$ cat src/rtl/multicycle_control_if.sv
// Control bus between the multicycle controller (master) and its datapath (slave):
// instruction/status inputs to the controller and the strobes it drives.
interface multicycle_control_if;
  logic [2:0] opcode;
  logic       zero;
  logic       mem_ready;
  logic       pc_write;
  logic [1:0] pc_sel;
  logic       ir_write;
  logic       mem_read;
  logic       mem_write;
  logic [1:0] alu_op;
  logic [1:0] wb_sel;
  logic       reg_write;
  logic       halted;
  logic [7:0] retired;

  modport master (
    input  opcode, zero, mem_ready,
    output pc_write, pc_sel, ir_write, mem_read, mem_write,
           alu_op, wb_sel, reg_write, halted, retired
  );

  modport slave (
    output opcode, zero, mem_ready,
    input  pc_write, pc_sel, ir_write, mem_read, mem_write,
           alu_op, wb_sel, reg_write, halted, retired
  );
endinterface

$ cat src/rtl/multicycle_control.sv
// Multicycle CPU control FSM (FETCH/DECODE/EXEC/MEM/WB_SEL/WB/HALT).
// Optional retired-instruction counter enabled by defining INSTR_COUNT_EN.
module multicycle_control (
  input  logic                 clock,
  input  logic                 reset,
  multicycle_control_if.master bus
);

  typedef enum logic [2:0] {
    S_FETCH  = 3'd0,
    S_DECODE = 3'd1,
    S_EXEC   = 3'd2,
    S_MEM    = 3'd3,
    S_WB_SEL = 3'd4,
    S_WB     = 3'd5,
    S_HALT   = 3'd6
  } state_e;

  localparam logic [2:0] OP_ADD   = 3'b000;
  localparam logic [2:0] OP_SUB   = 3'b001;
  localparam logic [2:0] OP_AND   = 3'b010;
  localparam logic [2:0] OP_LOAD  = 3'b011;
  localparam logic [2:0] OP_STORE = 3'b100;
  localparam logic [2:0] OP_LI    = 3'b101;
  localparam logic [2:0] OP_BEQZ  = 3'b110;
  localparam logic [2:0] OP_HALT  = 3'b111;

  state_e     state_q, state_d;
  logic [2:0] opcode_q, opcode_d;

  // Writeback source: the mux is registered, so WB_SEL and WB present the same select.
  function automatic logic [1:0] wb_sel_of(input logic [2:0] op);
    case (op)
      OP_LOAD: wb_sel_of = 2'd1;
      OP_LI:   wb_sel_of = 2'd2;
      default: wb_sel_of = 2'd0;
    endcase
  endfunction

  // State and latched-opcode registers
  always_ff @(posedge clock) begin
    if (reset) begin
      state_q  <= S_FETCH;
      opcode_q <= 3'd0;
    end else begin
      state_q  <= state_d;
      opcode_q <= opcode_d;
    end
  end

  // Next-state logic
  always_comb begin
    state_d  = state_q;
    opcode_d = opcode_q;
    case (state_q)
      S_FETCH: begin
        if (bus.mem_ready) state_d = S_DECODE;
        else               state_d = S_FETCH;
      end
      S_DECODE: begin
        opcode_d = bus.opcode;
        if (bus.opcode == OP_HALT) state_d = S_HALT;
        else                       state_d = S_EXEC;
      end
      S_EXEC: begin
        case (opcode_q)
          OP_ADD, OP_SUB, OP_AND, OP_LI: state_d = S_WB_SEL;
          OP_LOAD, OP_STORE:             state_d = S_MEM;
          default:                       state_d = S_FETCH;
        endcase
      end
      S_MEM: begin
        if (!bus.mem_ready)            state_d = S_MEM;
        else if (opcode_q == OP_LOAD)  state_d = S_WB_SEL;
        else                           state_d = S_FETCH;
      end
      S_WB_SEL: state_d = S_WB;
      S_WB:     state_d = S_FETCH;
      S_HALT:   state_d = S_HALT;
      default:  state_d = S_FETCH;
    endcase
  end

  // Output decode from state_q/opcode_q; reset masks every output combinationally
  always_comb begin
    bus.pc_write  = 1'b0;
    bus.pc_sel    = 2'd0;
    bus.ir_write  = 1'b0;
    bus.mem_read  = 1'b0;
    bus.mem_write = 1'b0;
    bus.alu_op    = 2'd0;
    bus.wb_sel    = 2'd0;
    bus.reg_write = 1'b0;
    bus.halted    = 1'b0;
    if (reset) begin
      bus.halted = 1'b0;
    end else begin
      case (state_q)
        S_FETCH: begin
          bus.mem_read = 1'b1;
          bus.ir_write = bus.mem_ready;
          bus.pc_write = bus.mem_ready;
        end
        S_EXEC: begin
          case (opcode_q)
            OP_SUB, OP_BEQZ: bus.alu_op = 2'd1;
            OP_AND:          bus.alu_op = 2'd2;
            default:         bus.alu_op = 2'd0;
          endcase
          if ((opcode_q == OP_BEQZ) && bus.zero) begin
            bus.pc_write = 1'b1;
            bus.pc_sel   = 2'd1;
          end else begin
            bus.pc_write = 1'b0;
          end
        end
        S_MEM: begin
          bus.mem_read  = (opcode_q == OP_LOAD);
          bus.mem_write = (opcode_q == OP_STORE);
        end
        S_WB_SEL: bus.wb_sel = wb_sel_of(opcode_q);
        S_WB: begin
          bus.wb_sel    = wb_sel_of(opcode_q);
          bus.reg_write = 1'b1;
        end
        S_HALT:  bus.halted = 1'b1;
        default: bus.halted = 1'b0;
      endcase
    end
  end

`ifdef INSTR_COUNT_EN
  logic       retire_s;
  logic [7:0] retired_q, retired_d;

  // Retire on entry to FETCH from the last state of an instruction
  always_comb begin
    retire_s  = (state_d == S_FETCH) &&
                ((state_q == S_EXEC) || (state_q == S_MEM) || (state_q == S_WB));
    retired_d = retire_s ? (retired_q + 8'd1) : retired_q;
  end

  // Retired-instruction counter, wraps naturally at 8 bits
  always_ff @(posedge clock) begin
    if (reset) retired_q <= 8'd0;
    else       retired_q <= retired_d;
  end

  assign bus.retired = retired_q;
`else
  assign bus.retired = 8'd0;
`endif

endmodule

$ cat src/flat_wrapper.sv
// flat-port wrapper written by rule: the top's interface ports become plain ports
module multicycle_control_flat 
  (clock, reset, bus_opcode, bus_zero, bus_mem_ready, bus_pc_write, bus_pc_sel, bus_ir_write, bus_mem_read, bus_mem_write, bus_alu_op, bus_wb_sel, bus_reg_write, bus_halted, bus_retired);
  multicycle_control_if bus_i ();
  input  logic clock;
  input  logic reset;
  input wire logic [$bits(bus_i.opcode)-1:0] bus_opcode;
  input wire logic [$bits(bus_i.zero)-1:0] bus_zero;
  input wire logic [$bits(bus_i.mem_ready)-1:0] bus_mem_ready;
  output wire logic [$bits(bus_i.pc_write)-1:0] bus_pc_write;
  output wire logic [$bits(bus_i.pc_sel)-1:0] bus_pc_sel;
  output wire logic [$bits(bus_i.ir_write)-1:0] bus_ir_write;
  output wire logic [$bits(bus_i.mem_read)-1:0] bus_mem_read;
  output wire logic [$bits(bus_i.mem_write)-1:0] bus_mem_write;
  output wire logic [$bits(bus_i.alu_op)-1:0] bus_alu_op;
  output wire logic [$bits(bus_i.wb_sel)-1:0] bus_wb_sel;
  output wire logic [$bits(bus_i.reg_write)-1:0] bus_reg_write;
  output wire logic [$bits(bus_i.halted)-1:0] bus_halted;
  output wire logic [$bits(bus_i.retired)-1:0] bus_retired;
  assign bus_i.opcode = bus_opcode;
  assign bus_i.zero = bus_zero;
  assign bus_i.mem_ready = bus_mem_ready;
  assign bus_pc_write = bus_i.pc_write;
  assign bus_pc_sel = bus_i.pc_sel;
  assign bus_ir_write = bus_i.ir_write;
  assign bus_mem_read = bus_i.mem_read;
  assign bus_mem_write = bus_i.mem_write;
  assign bus_alu_op = bus_i.alu_op;
  assign bus_wb_sel = bus_i.wb_sel;
  assign bus_reg_write = bus_i.reg_write;
  assign bus_halted = bus_i.halted;
  assign bus_retired = bus_i.retired;
  multicycle_control u_core (.clock(clock), .reset(reset), .bus(bus_i));
endmodule
$ cat config.mk
export PLATFORM = ihp-sg13g2
export DESIGN_NAME = multicycle_control_flat
export DESIGN_NICKNAME = d
export VERILOG_FILES = /design/src/rtl/multicycle_control_if.sv /design/src/rtl/multicycle_control.sv /design/src/flat_wrapper.sv
export SDC_FILE = /design/constraint.sdc
export NUM_CORES = 1
export LEC_CHECK = 0
export BUFFER_PORTS_ARGS = -buffer_cell sg13g2_buf_2
export CAP_MARGIN = 20
export CORE_AREA = 25 25 88 91
export DETAILED_ROUTE_END_ITERATION = 8
export DIE_AREA = 0 0 113 116
export PLACE_DENSITY_LB_ADDON = 0.15
export SLEW_MARGIN = 20
export SYNTH_ARGS = -nofsm -noshare
export SYNTH_HDL_FRONTEND = slang
export SYNTH_SLANG_ARGS = --single-unit
$ cat constraint.sdc
create_clock -name clock -period 0.97 [get_ports clock]
set_clock_uncertainty 0.05 [all_clocks]
set_input_delay 0.194 -clock clock [delete_from_list [all_inputs] [get_ports clock]]
set_output_delay 0.194 -clock clock [all_outputs]
set_load 0.01 [all_outputs]
==> results.yml, run 1 <==
drt:
  top_layer: "Metal4"
  drtPass1Iterations: 4
  viasPerCell: 4.86
  drcViolationCount: 0
  wl_per_cell_microns: 21.9
  drt-metal2-wl_mm: 1.60
  vias: 647
  drtAntennaViolNets: 0
  drtIter0Drc: 60
  wl_mm: 2.92
  wl_metal3_mm: 1.32
  metal4WireLength_microns: 1
critical_path:
  crit_arrival_ns: 0.84
  crit_buf_inv: 4
  criticalPathCategory: "flop to output pin"
  required_ns: 0.73
  start_kind: "flop"
  path_delay_family: "buffers and inverters"
  cp_max_fo: 3
  cp-end-kind: "output pin"
  crit_slowest_cell: "dfrbpq_2"
  critical_path.cell_chain: "inv_4 -> buf_4 -> buf_8 -> nor2_2 -> a21oi_2 -> nor3_2 -> buf_2"
  crit_path_max_incr_delay_ns: 0.21
cells_and_area:
  antenna_cells: 0
  drive_above_1_share: 0.444
  fillers: 289
  final_nets: 142
  syn_to_final_growth_pct: 57.8
  stdcell_count: 133
  stdcell_area_sq_mm: 0.00157
  fin_util: 0.390
sta:
  drv_fanout: 0
  max_freq_ghz: 0.923
  finalSetupViolCount: 10
  slew_viol_final: 0
  relSlewSlack: 0.933
  tightest_slew_ns: 0.168
  fin_crit_sh: 1.12
  tns_ns: -0.711
  fin_ws_ns: -0.113
  rsz0062_at_grt: "yes"
  period_needed_ns: 1.08
  hold_violations: 0
synthesis:
  synthFlopType: "dfrbpq_1"
  muxShareOfSynthArea: 0
  synth_largest_area_cell: "dfrbpq_1"
  synth.area.top_cells: "dfrbpq_1 (30%), a21oi_1 (7.3%), buf_1 (6.6%)"
  postSynthAreaPerCell_sq_um: 12.3
  synth_commonest_cells: "buf_1 (9), a21oi_1 (8), nor2_1 (8)"
  synth_seq_cells: 6
  synth-compound-area-share: 0.163
  netlist_instances: 81
  yosys.area_share.simple: 0.371
  ys_warn_count: 1
  synth_area_sq_um: 992
  ys_seq_area_frac: 0.296
  synth_comb_area_leader: "simple AND/OR/NAND/NOR gates"
  synth_xor_area_frac: 0
  yosys.area.top_type_share: 0.296
  synthMostInstantiatedCell: "buf_1"
  synth_cell_type_count: 26
die:
  start_util: 0.248
  row_count: 17
  dieArea_sq_mm: 0.0131
  pin_count: 27
  core-area_sq_mm: 0.00401
  die_w_microns: 113
  fp.dieH_microns: 116
  nWellTaps: 0
clocking:
  cts_max_level: 1
  cts_tree: "done"
  clkTransAtPathRegs_ns: 0.04
  cts_made_buffers: 3
  clock_latency_ns: 0.14
  cts_sinks: 6
  cts_buffer_depth: 2
  cts-root-buf: "buf_2"
outcome:
  outcome: "finished with violations"
  violations: "setup timing"
placement:
  io_buffers: 17
  place.gp.congestion: 0.524
  dp_cells: 125
  dpl_cell_area_sq_mm: 0.00132
  dp_hpwl_mm: 2.43
global_routing:
  grt_pass1_vias: 712
  overflow: 0
  grt.total_usage: 0.0324
  grt_pass1_wl_mm: 4.62
  grt_start_max_net_pins: 8
  antenna_found_initial: 0
power_and_ir_drop:
  powerDensity_mw_per_mm2: 437
  ir_worst_vdd_v: 0.0127
  p_leak_nw: 155
  total_power_uw: 684
flow_run:
  maxCapViolCount: 0
min_path:
  min_path_type: "primary input to flop"
## worst paths after layout
check,from,slack [ns],to,cells past startpoint
worst min register to register,u_core.opcode_q[0],0.38,u_core.opcode_q[0],3
worst min-delay path,bus_opcode[2],0.20,u_core.opcode_q[2],3
worst max register to register,u_core.state_q[0],0.02,u_core.state_q[2],6
worst max-delay path,u_core.state_q[1],-0.11,bus_mem_read,7
## cell families (layout without fill, tap and decap cells)
logic type | count (synthesis) | count (layout)
buffers and inverters | 17 | 56
flip-flops | 6 | 6
AO/OA/AOI/OAI | 17 | 17
AND/OR/NAND/NOR | 39 | 39
other | 2 | 15
## layout make-up
type | instances | area (sq um) | share of cell area
multi-input cells | 56 | 626 | 0.400
repair buffers | 49 | 474 | 0.302
flip-flops and latches | 6 | 303 | 0.194
tie cells | 15 | 109 | 0.0695
clock buffers | 3 | 27.2 | 0.0174
inverters | 4 | 27.2 | 0.0174
## layer usage
metal / vias to the layer above / GRT usage
Metal5: - / 0
Metal1: 361 / -
Metal3: 2 / 0.0496
Metal2: 284 / 0.0833
Metal4: 0 / 0
## worst min-delay path, stage by stage
cell and delay (ns):
buf_2 0.06, nand2_1 0.03, a21oi_1 0.07
## per-stage QoR
step                hold WS, ns  setup WS, ns
finish                    0.204        -0.113
global route              0.211        -0.183
CTS                       0.203        -0.131
detailed placement        0.359       -0.0333
global placement          0.359       -0.0364
floorplan                 0.245       0.00833
## sequential cells by signal, indices dropped and copies added (netlist names)
| register | flops |
|---|---|
| u_core.opcode_q | 3 |
| u_core.state_q | 3 |
## placed cells by master (no fill, tap or decap), types with 2 or more instances in the layout
master	Yosys	routed
a21oi_1	8	6
a21oi_2	0	2
a22oi_1	2	2
and2_1	3	3
and3_1	2	2
and4_1	2	2
buf_1	9	17
buf_2	2	29
buf_4	0	3
buf_8	2	3
dfrbpq_2	0	5
inv_1	3	3
nand2_1	7	5
nand2_2	0	2
nand3b_1	2	2
nor2_1	8	5
nor2_2	1	4
nor3_2	0	7
nor4_2	1	2
o21ai_1	6	6
tiehi	1	6
tielo	1	9
## what timing repair did
item,4_1_cts,5_1_grt
pin swaps,9,7
endpoints found under the setup margin,11,16
hold buffers,0,0
resized for setup,20,17
endpoints found under the hold margin,0,0
setup buffers,7,1
## power breakdown
group | internal [mW] | switching [mW]
Combinational | 0.0905 | 0.102
Sequential | 0.362 | 0.0129
Clock | 0.0607 | 0.0554
No activity file was read; power rests on OpenSTA's default activity.
==> run 2, diff against run 1 <==
BUFFER_PORTS_ARGS = default   (was -buffer_cell sg13g2_buf_2)
DONT_BUFFER_PORTS = 1   (was default)
REMOVE_ABC_BUFFERS = 1   (was default)
==> run 2 against run 1 <==
Effect of this change: the run still ends with setup timing unresolved; fmax shrank 1.1%; sequential power is essentially flat; highest routed layer unchanged; combinational power shrank 20%; critical path depth shrank 3; register-to-register slack is essentially flat; first-iteration DRC count shrank 30%; die area is the same; routed wire length shrank 11%; power shrank 5.3%; clock-buffer cell count is the same; global-route usage shrank 0.50 points; worst setup slack lost 0.012 ns.
==> results.yml, run 2 (synthesized netlist as in run 1, its figures left out) <==
sta:
  tns_ns: -0.581
  fin_ws_ns: -0.125
  fin_crit_sh: 1.13
  finalSetupViolCount: 11
  slew_viol_final: 0
  drv_fanout: 0
  relSlewSlack: 0.945
  hold_violations: 0
  max_freq_ghz: 0.913
  tightest_slew_ns: 0.138
  period_needed_ns: 1.10
  rsz0062_at_grt: "yes"
  whs_ns: 0.0479
outcome:
  violations: "setup timing"
  outcome: "finished with violations"
global_routing:
  grt_start_max_net_pins: 11
  grt.total_usage: 0.0274
  grt_pass1_vias: 596
  grt_pass1_wl_mm: 3.87
  antenna_found_initial: 0
  overflow: 0
drt:
  vias: 592
  metal4WireLength_microns: 24
  drtIter0Drc: 42
  wl_per_cell_microns: 23.5
  wl_metal3_mm: 1.22
  drtPass1Iterations: 5
  viasPerCell: 5.33
  drtAntennaViolNets: 0
  wl_mm: 2.60
  drcViolationCount: 0
  drt-metal2-wl_mm: 1.36
critical_path:
  criticalPathCategory: "flop to output pin"
  cp_max_fo: 4
  crit_slowest_cell: "dfrbpq_2"
  crit_buf_inv: 2
  required_ns: 0.73
  path_delay_family: "simple AND/OR/NAND/NOR gates"
  cp-end-kind: "output pin"
  critical_path.cell_chain: "buf_8 -> nand3b_1 -> nor4_2 -> buf_2"
  crit_path_max_incr_delay_ns: 0.21
  start_kind: "flop"
  crit_arrival_ns: 0.85
clocking:
  cts_max_level: 1
  cts_sinks: 6
  clock_latency_ns: 0.14
  cts_buffer_depth: 2
  cts_tree: "done"
  clkTransAtPathRegs_ns: 0.04
  hold_buffers: 0
  cts_made_buffers: 3
  cts-root-buf: "buf_2"
min_path:
  min_path_type: "primary input to flop"
die:
  core-area_sq_mm: 0.00401
  nWellTaps: 0
  pin_count: 27
  die_w_microns: 113
  fp.dieH_microns: 116
  row_count: 17
  dieArea_sq_mm: 0.0131
  start_util: 0.248
power_and_ir_drop:
  p_switching_uw: 155
  power.internal_uw: 493
  seqPwrFrac: 0.580
  sw_frac_of_total: 0.239
  total_power_uw: 648
  ir_worst_vdd_v: 0.00378
  p_leak_nw: 169
  powerDensity_mw_per_mm2: 484
  clkPwrFrac: 0.183
  p_comb_frac: 0.237
placement:
  dp_hpwl_mm: 2.15
  place.gp.congestion: 0.529
  dpl_cell_area_sq_mm: 0.00112
  io_buffers: 0
cells_and_area:
  final_nets: 120
  reg.largest.list: "u_core.opcode_q (3), u_core.state_q (3)"
  drive_above_1_share: 0.351
  stdcell_area_sq_mm: 0.00134
  antenna_cells: 0
  final_cell_mix: "buf_2 (13), buf_1 (13), tielo (9)"
  syn_to_final_growth_pct: 34.9
flow_run:
  maxCapViolCount: 0
-- run 2: worst paths after layout --
kind	start	to	slack [ns]	cells after the start
min	reset	u_core.opcode_q[2]	0.05	1
max reg2reg	u_core.state_q[2]	u_core.state_q[2]	0.01	6
max	u_core.state_q[2]	bus_mem_write	-0.13	4
min reg2reg	u_core.opcode_q[0]	u_core.opcode_q[0]	0.28	2
-- run 2: layer usage --
layer | global-route usage | vias to the layer above | part of all wire
Metal1 | - | 314 | -
Metal2 | 0.0679 | 274 | 0.52
Metal3 | 0.0440 | 4 | 0.47
Metal4 | 0 | 0 | 0.0092
Metal5 | 0 | - | 0
-- run 2: timing repair --
item,in CTS,in global routing
setup endpoints to repair,11,12
gates resized for setup,15,17
pin swaps,5,9
setup buffers,3,5
gates cloned,0,0
-- run 2: final cells by class --
class | count | area (sq um)
tie | 15 | 109
clock buffer | 3 | 27.2
fill | 282 | 2670
inverter | 4 | 27.2
sequential | 6 | 303
timing repair buffer | 27 | 270
multi-input combinational | 56 | 602
-- run 2: per-stage QoR --
| step | utilization | cells | worst slack (ns) |
|---|---|---|---|
| global placement | 0.279 | 102 | -0.0253 |
| finish | 0.334 | 111 | -0.125 |
| global route | 0.334 | 111 | -0.193 |
| floorplan | - | 81 | -0.101 |
| detailed placement | 0.279 | 102 | -0.0258 |
| CTS | 0.303 | 107 | -0.136 |
-- run 2: power by group through the flow --
stage	Sequential, mW	Clock, mW	Combinational, mW
after CTS	0.371	0.125	0.126
after global placement	0.374	0	0.116
final	0.376	0.118	0.154
after floorplan	0.382	0	0.0638
after detailed placement	0.373	0	0.116
after global routing	0.377	0.138	0.169
==> run 3, diff against run 2 <==
clock period = 1.17 ns   (was 0.97 ns; I/O delays follow)
==> run 3 against run 2 <==
Effect of this change: the run now ends clean; routed wire length is 4.5% lower; clock-buffer cell count stayed put; utilization is 3.6 points lower; combinational power is 31% lower; die area stayed put; clock power is 17% lower; sequential cell count stayed put; sequential share of layout area is 2.6 points higher; global-route usage hardly changed; critical path type unchanged; largest power group unchanged.
==> results.yml, run 3 (synthesized netlist as in run 1, its figures left out) <==
outcome:
  outcome: "complete, no violations"
cells_and_area:
  antenna_cells: 0
  fillers: 288
  final_cell_mix: "buf_1 (11), tielo (9), a21oi_1 (8)"
  final_nets: 110
  reg.largest.list: "u_core.opcode_q (3), u_core.state_q (3)"
  syn_to_final_growth_pct: 20.5
  layout_commonest_cell: "buf_1"
  drive_above_1_share: 0.228
  stdcell_area_sq_mm: 0.00120
critical_path:
  reg2reg_depth: 6
  r2r_slack_ns: 0.16
  reg2reg_from: "u_core.state_q[2]"
  required_ns: 0.89
  cp-end-kind: "output pin"
  cp_max_fo: 3
  start_kind: "flop"
  worstReg2RegEnd: "u_core.state_q[2]"
  crit_arrival_ns: 0.85
  criticalPathCategory: "flop to output pin"
global_routing:
  grt_pass1_wl_mm: 3.87
  antenna_found_initial: 0
  grt.total_usage: 0.0272
  grt_pass1_vias: 592
  overflow: 0
  grt_start_max_net_pins: 11
die:
  fp.dieH_microns: 116
  pin_count: 27
  core-area_sq_mm: 0.00401
  row_count: 17
  dieArea_sq_mm: 0.0131
  start_util: 0.248
  nWellTaps: 0
  die_w_microns: 113
clocking:
  cts_buffer_depth: 2
  clkTransAtPathRegs_ns: 0.04
  cts_made_buffers: 3
  cts-root-buf: "buf_2"
  cts_tree: "done"
  cts_sinks: 6
  cts_max_level: 1
  clock_latency_ns: 0.14
sta:
  max_freq_ghz: 0.881
  relSlewSlack: 0.914
  tns_ns: 0
  rsz0062_at_grt: "yes"
  drv_fanout: 0
  period_needed_ns: 1.14
  finalSetupViolCount: 0
  tightest_slew_ns: 0.216
  fin_crit_sh: 0.970
  slew_viol_final: 0
  hold_violations: 0
drt:
  drtIter0Drc: 46
  viasPerCell: 5.35
  wl_per_cell_microns: 24.6
  vias: 540
  drtAntennaViolNets: 0
  drtPass1Iterations: 4
  drcViolationCount: 0
  wl_mm: 2.49
power_and_ir_drop:
  seqPwrFrac: 0.606
  p_switching_uw: 121
  p_leak_nw: 177
  power.internal_uw: 394
  p_comb_frac: 0.205
  ir_worst_vdd_v: 0.00185
  clkPwrFrac: 0.189
  sw_frac_of_total: 0.235
  powerDensity_mw_per_mm2: 431
min_path:
  min_path_type: "primary input to flop"
  holdPathEnd: "u_core.opcode_q[0]"
  min_from: "reset"
  min_path_cells: 1
flow_run:
  maxCapViolCount: 0
placement:
  dp_hpwl_mm: 2.06
  place.gp.congestion: 0.533
  io_buffers: 0
  dpl_cell_area_sq_mm: 0.00105
==> run 3: how the worst max path moves through the flow <==
stage	start	to
3_5_place_dp	u_core.state_q[0]	bus_pc_write
4_1_cts	u_core.state_q[1]	bus_pc_write
5_1_grt	u_core.state_q[1]	bus_pc_write
6_report	u_core.state_q[1]	bus_pc_write
3_3_place_gp	u_core.state_q[1]	bus_pc_write
2_1_floorplan	u_core.state_q[1]	bus_pc_write
==> run 3: layout make-up <==
class	count	area (sq um)	share of cell area
Tie cell	15	109	0.0910
Inverter	4	27.2	0.0228
Timing Repair Buffer	17	163	0.137
Sequential cell	6	301	0.252
Clock buffer	3	27.2	0.0228
Multi-Input combinational cell	56	568	0.475
==> run 3: what timing repair did <==
| action | 4_1_cts | 5_1_grt |
|---|---|---|
| resized for setup | 6 | 12 |
| setup endpoints to repair | 6 | 5 |
| setup buffers | 3 | 2 |
| hold buffers | 0 | 0 |
| pin swaps | 2 | 5 |
==> run 3: routing by layer <==
metal,global-route usage,vias up,wire length [microns]
Metal1,-,296,-
Metal2,0.0668,242,1340
Metal3,0.0440,2,1140
Metal4,0,0,10
Metal5,0,-,0
==> run 3: power by group through the flow <==
| stage | sequential, mW | clock, mW | combinational (mW) |
|---|---|---|---|
| 4_1_cts | 0.309 | 0.100 | 0.0892 |
| 3_5_place_dp | 0.311 | 0 | 0.0850 |
| 3_3_place_gp | 0.311 | 0 | 0.0857 |
| 6_report | 0.313 | 0.0976 | 0.106 |
| 2_1_floorplan | 0.317 | 0 | 0.0529 |
| 5_1_grt | 0.314 | 0.112 | 0.119 |
==> run 3: critical path: stages (launching register included) <==
cell and delay (ns):
dfrbpq_2 0.21, inv_4 0.03, nor4_2 0.16, and4_1 0.20, or2_1 0.10
==> run 3: per-stage QoR <==
step | power [mW] | instances | hold slack, ns | worst slack, ns | utilization
after floorplan | 0.370 | 81 | 0.237 | 0.0589 | -
after global placement | 0.396 | 93 | 0.246 | 0.141 | 0.261
after detailed placement | 0.396 | 93 | 0.247 | 0.141 | 0.261
after CTS | 0.499 | 99 | 0.0924 | 0.0114 | 0.278
after global routing | 0.544 | 101 | 0.0834 | -0.0320 | 0.298
final | 0.516 | 101 | 0.0888 | 0.0345 | 0.298
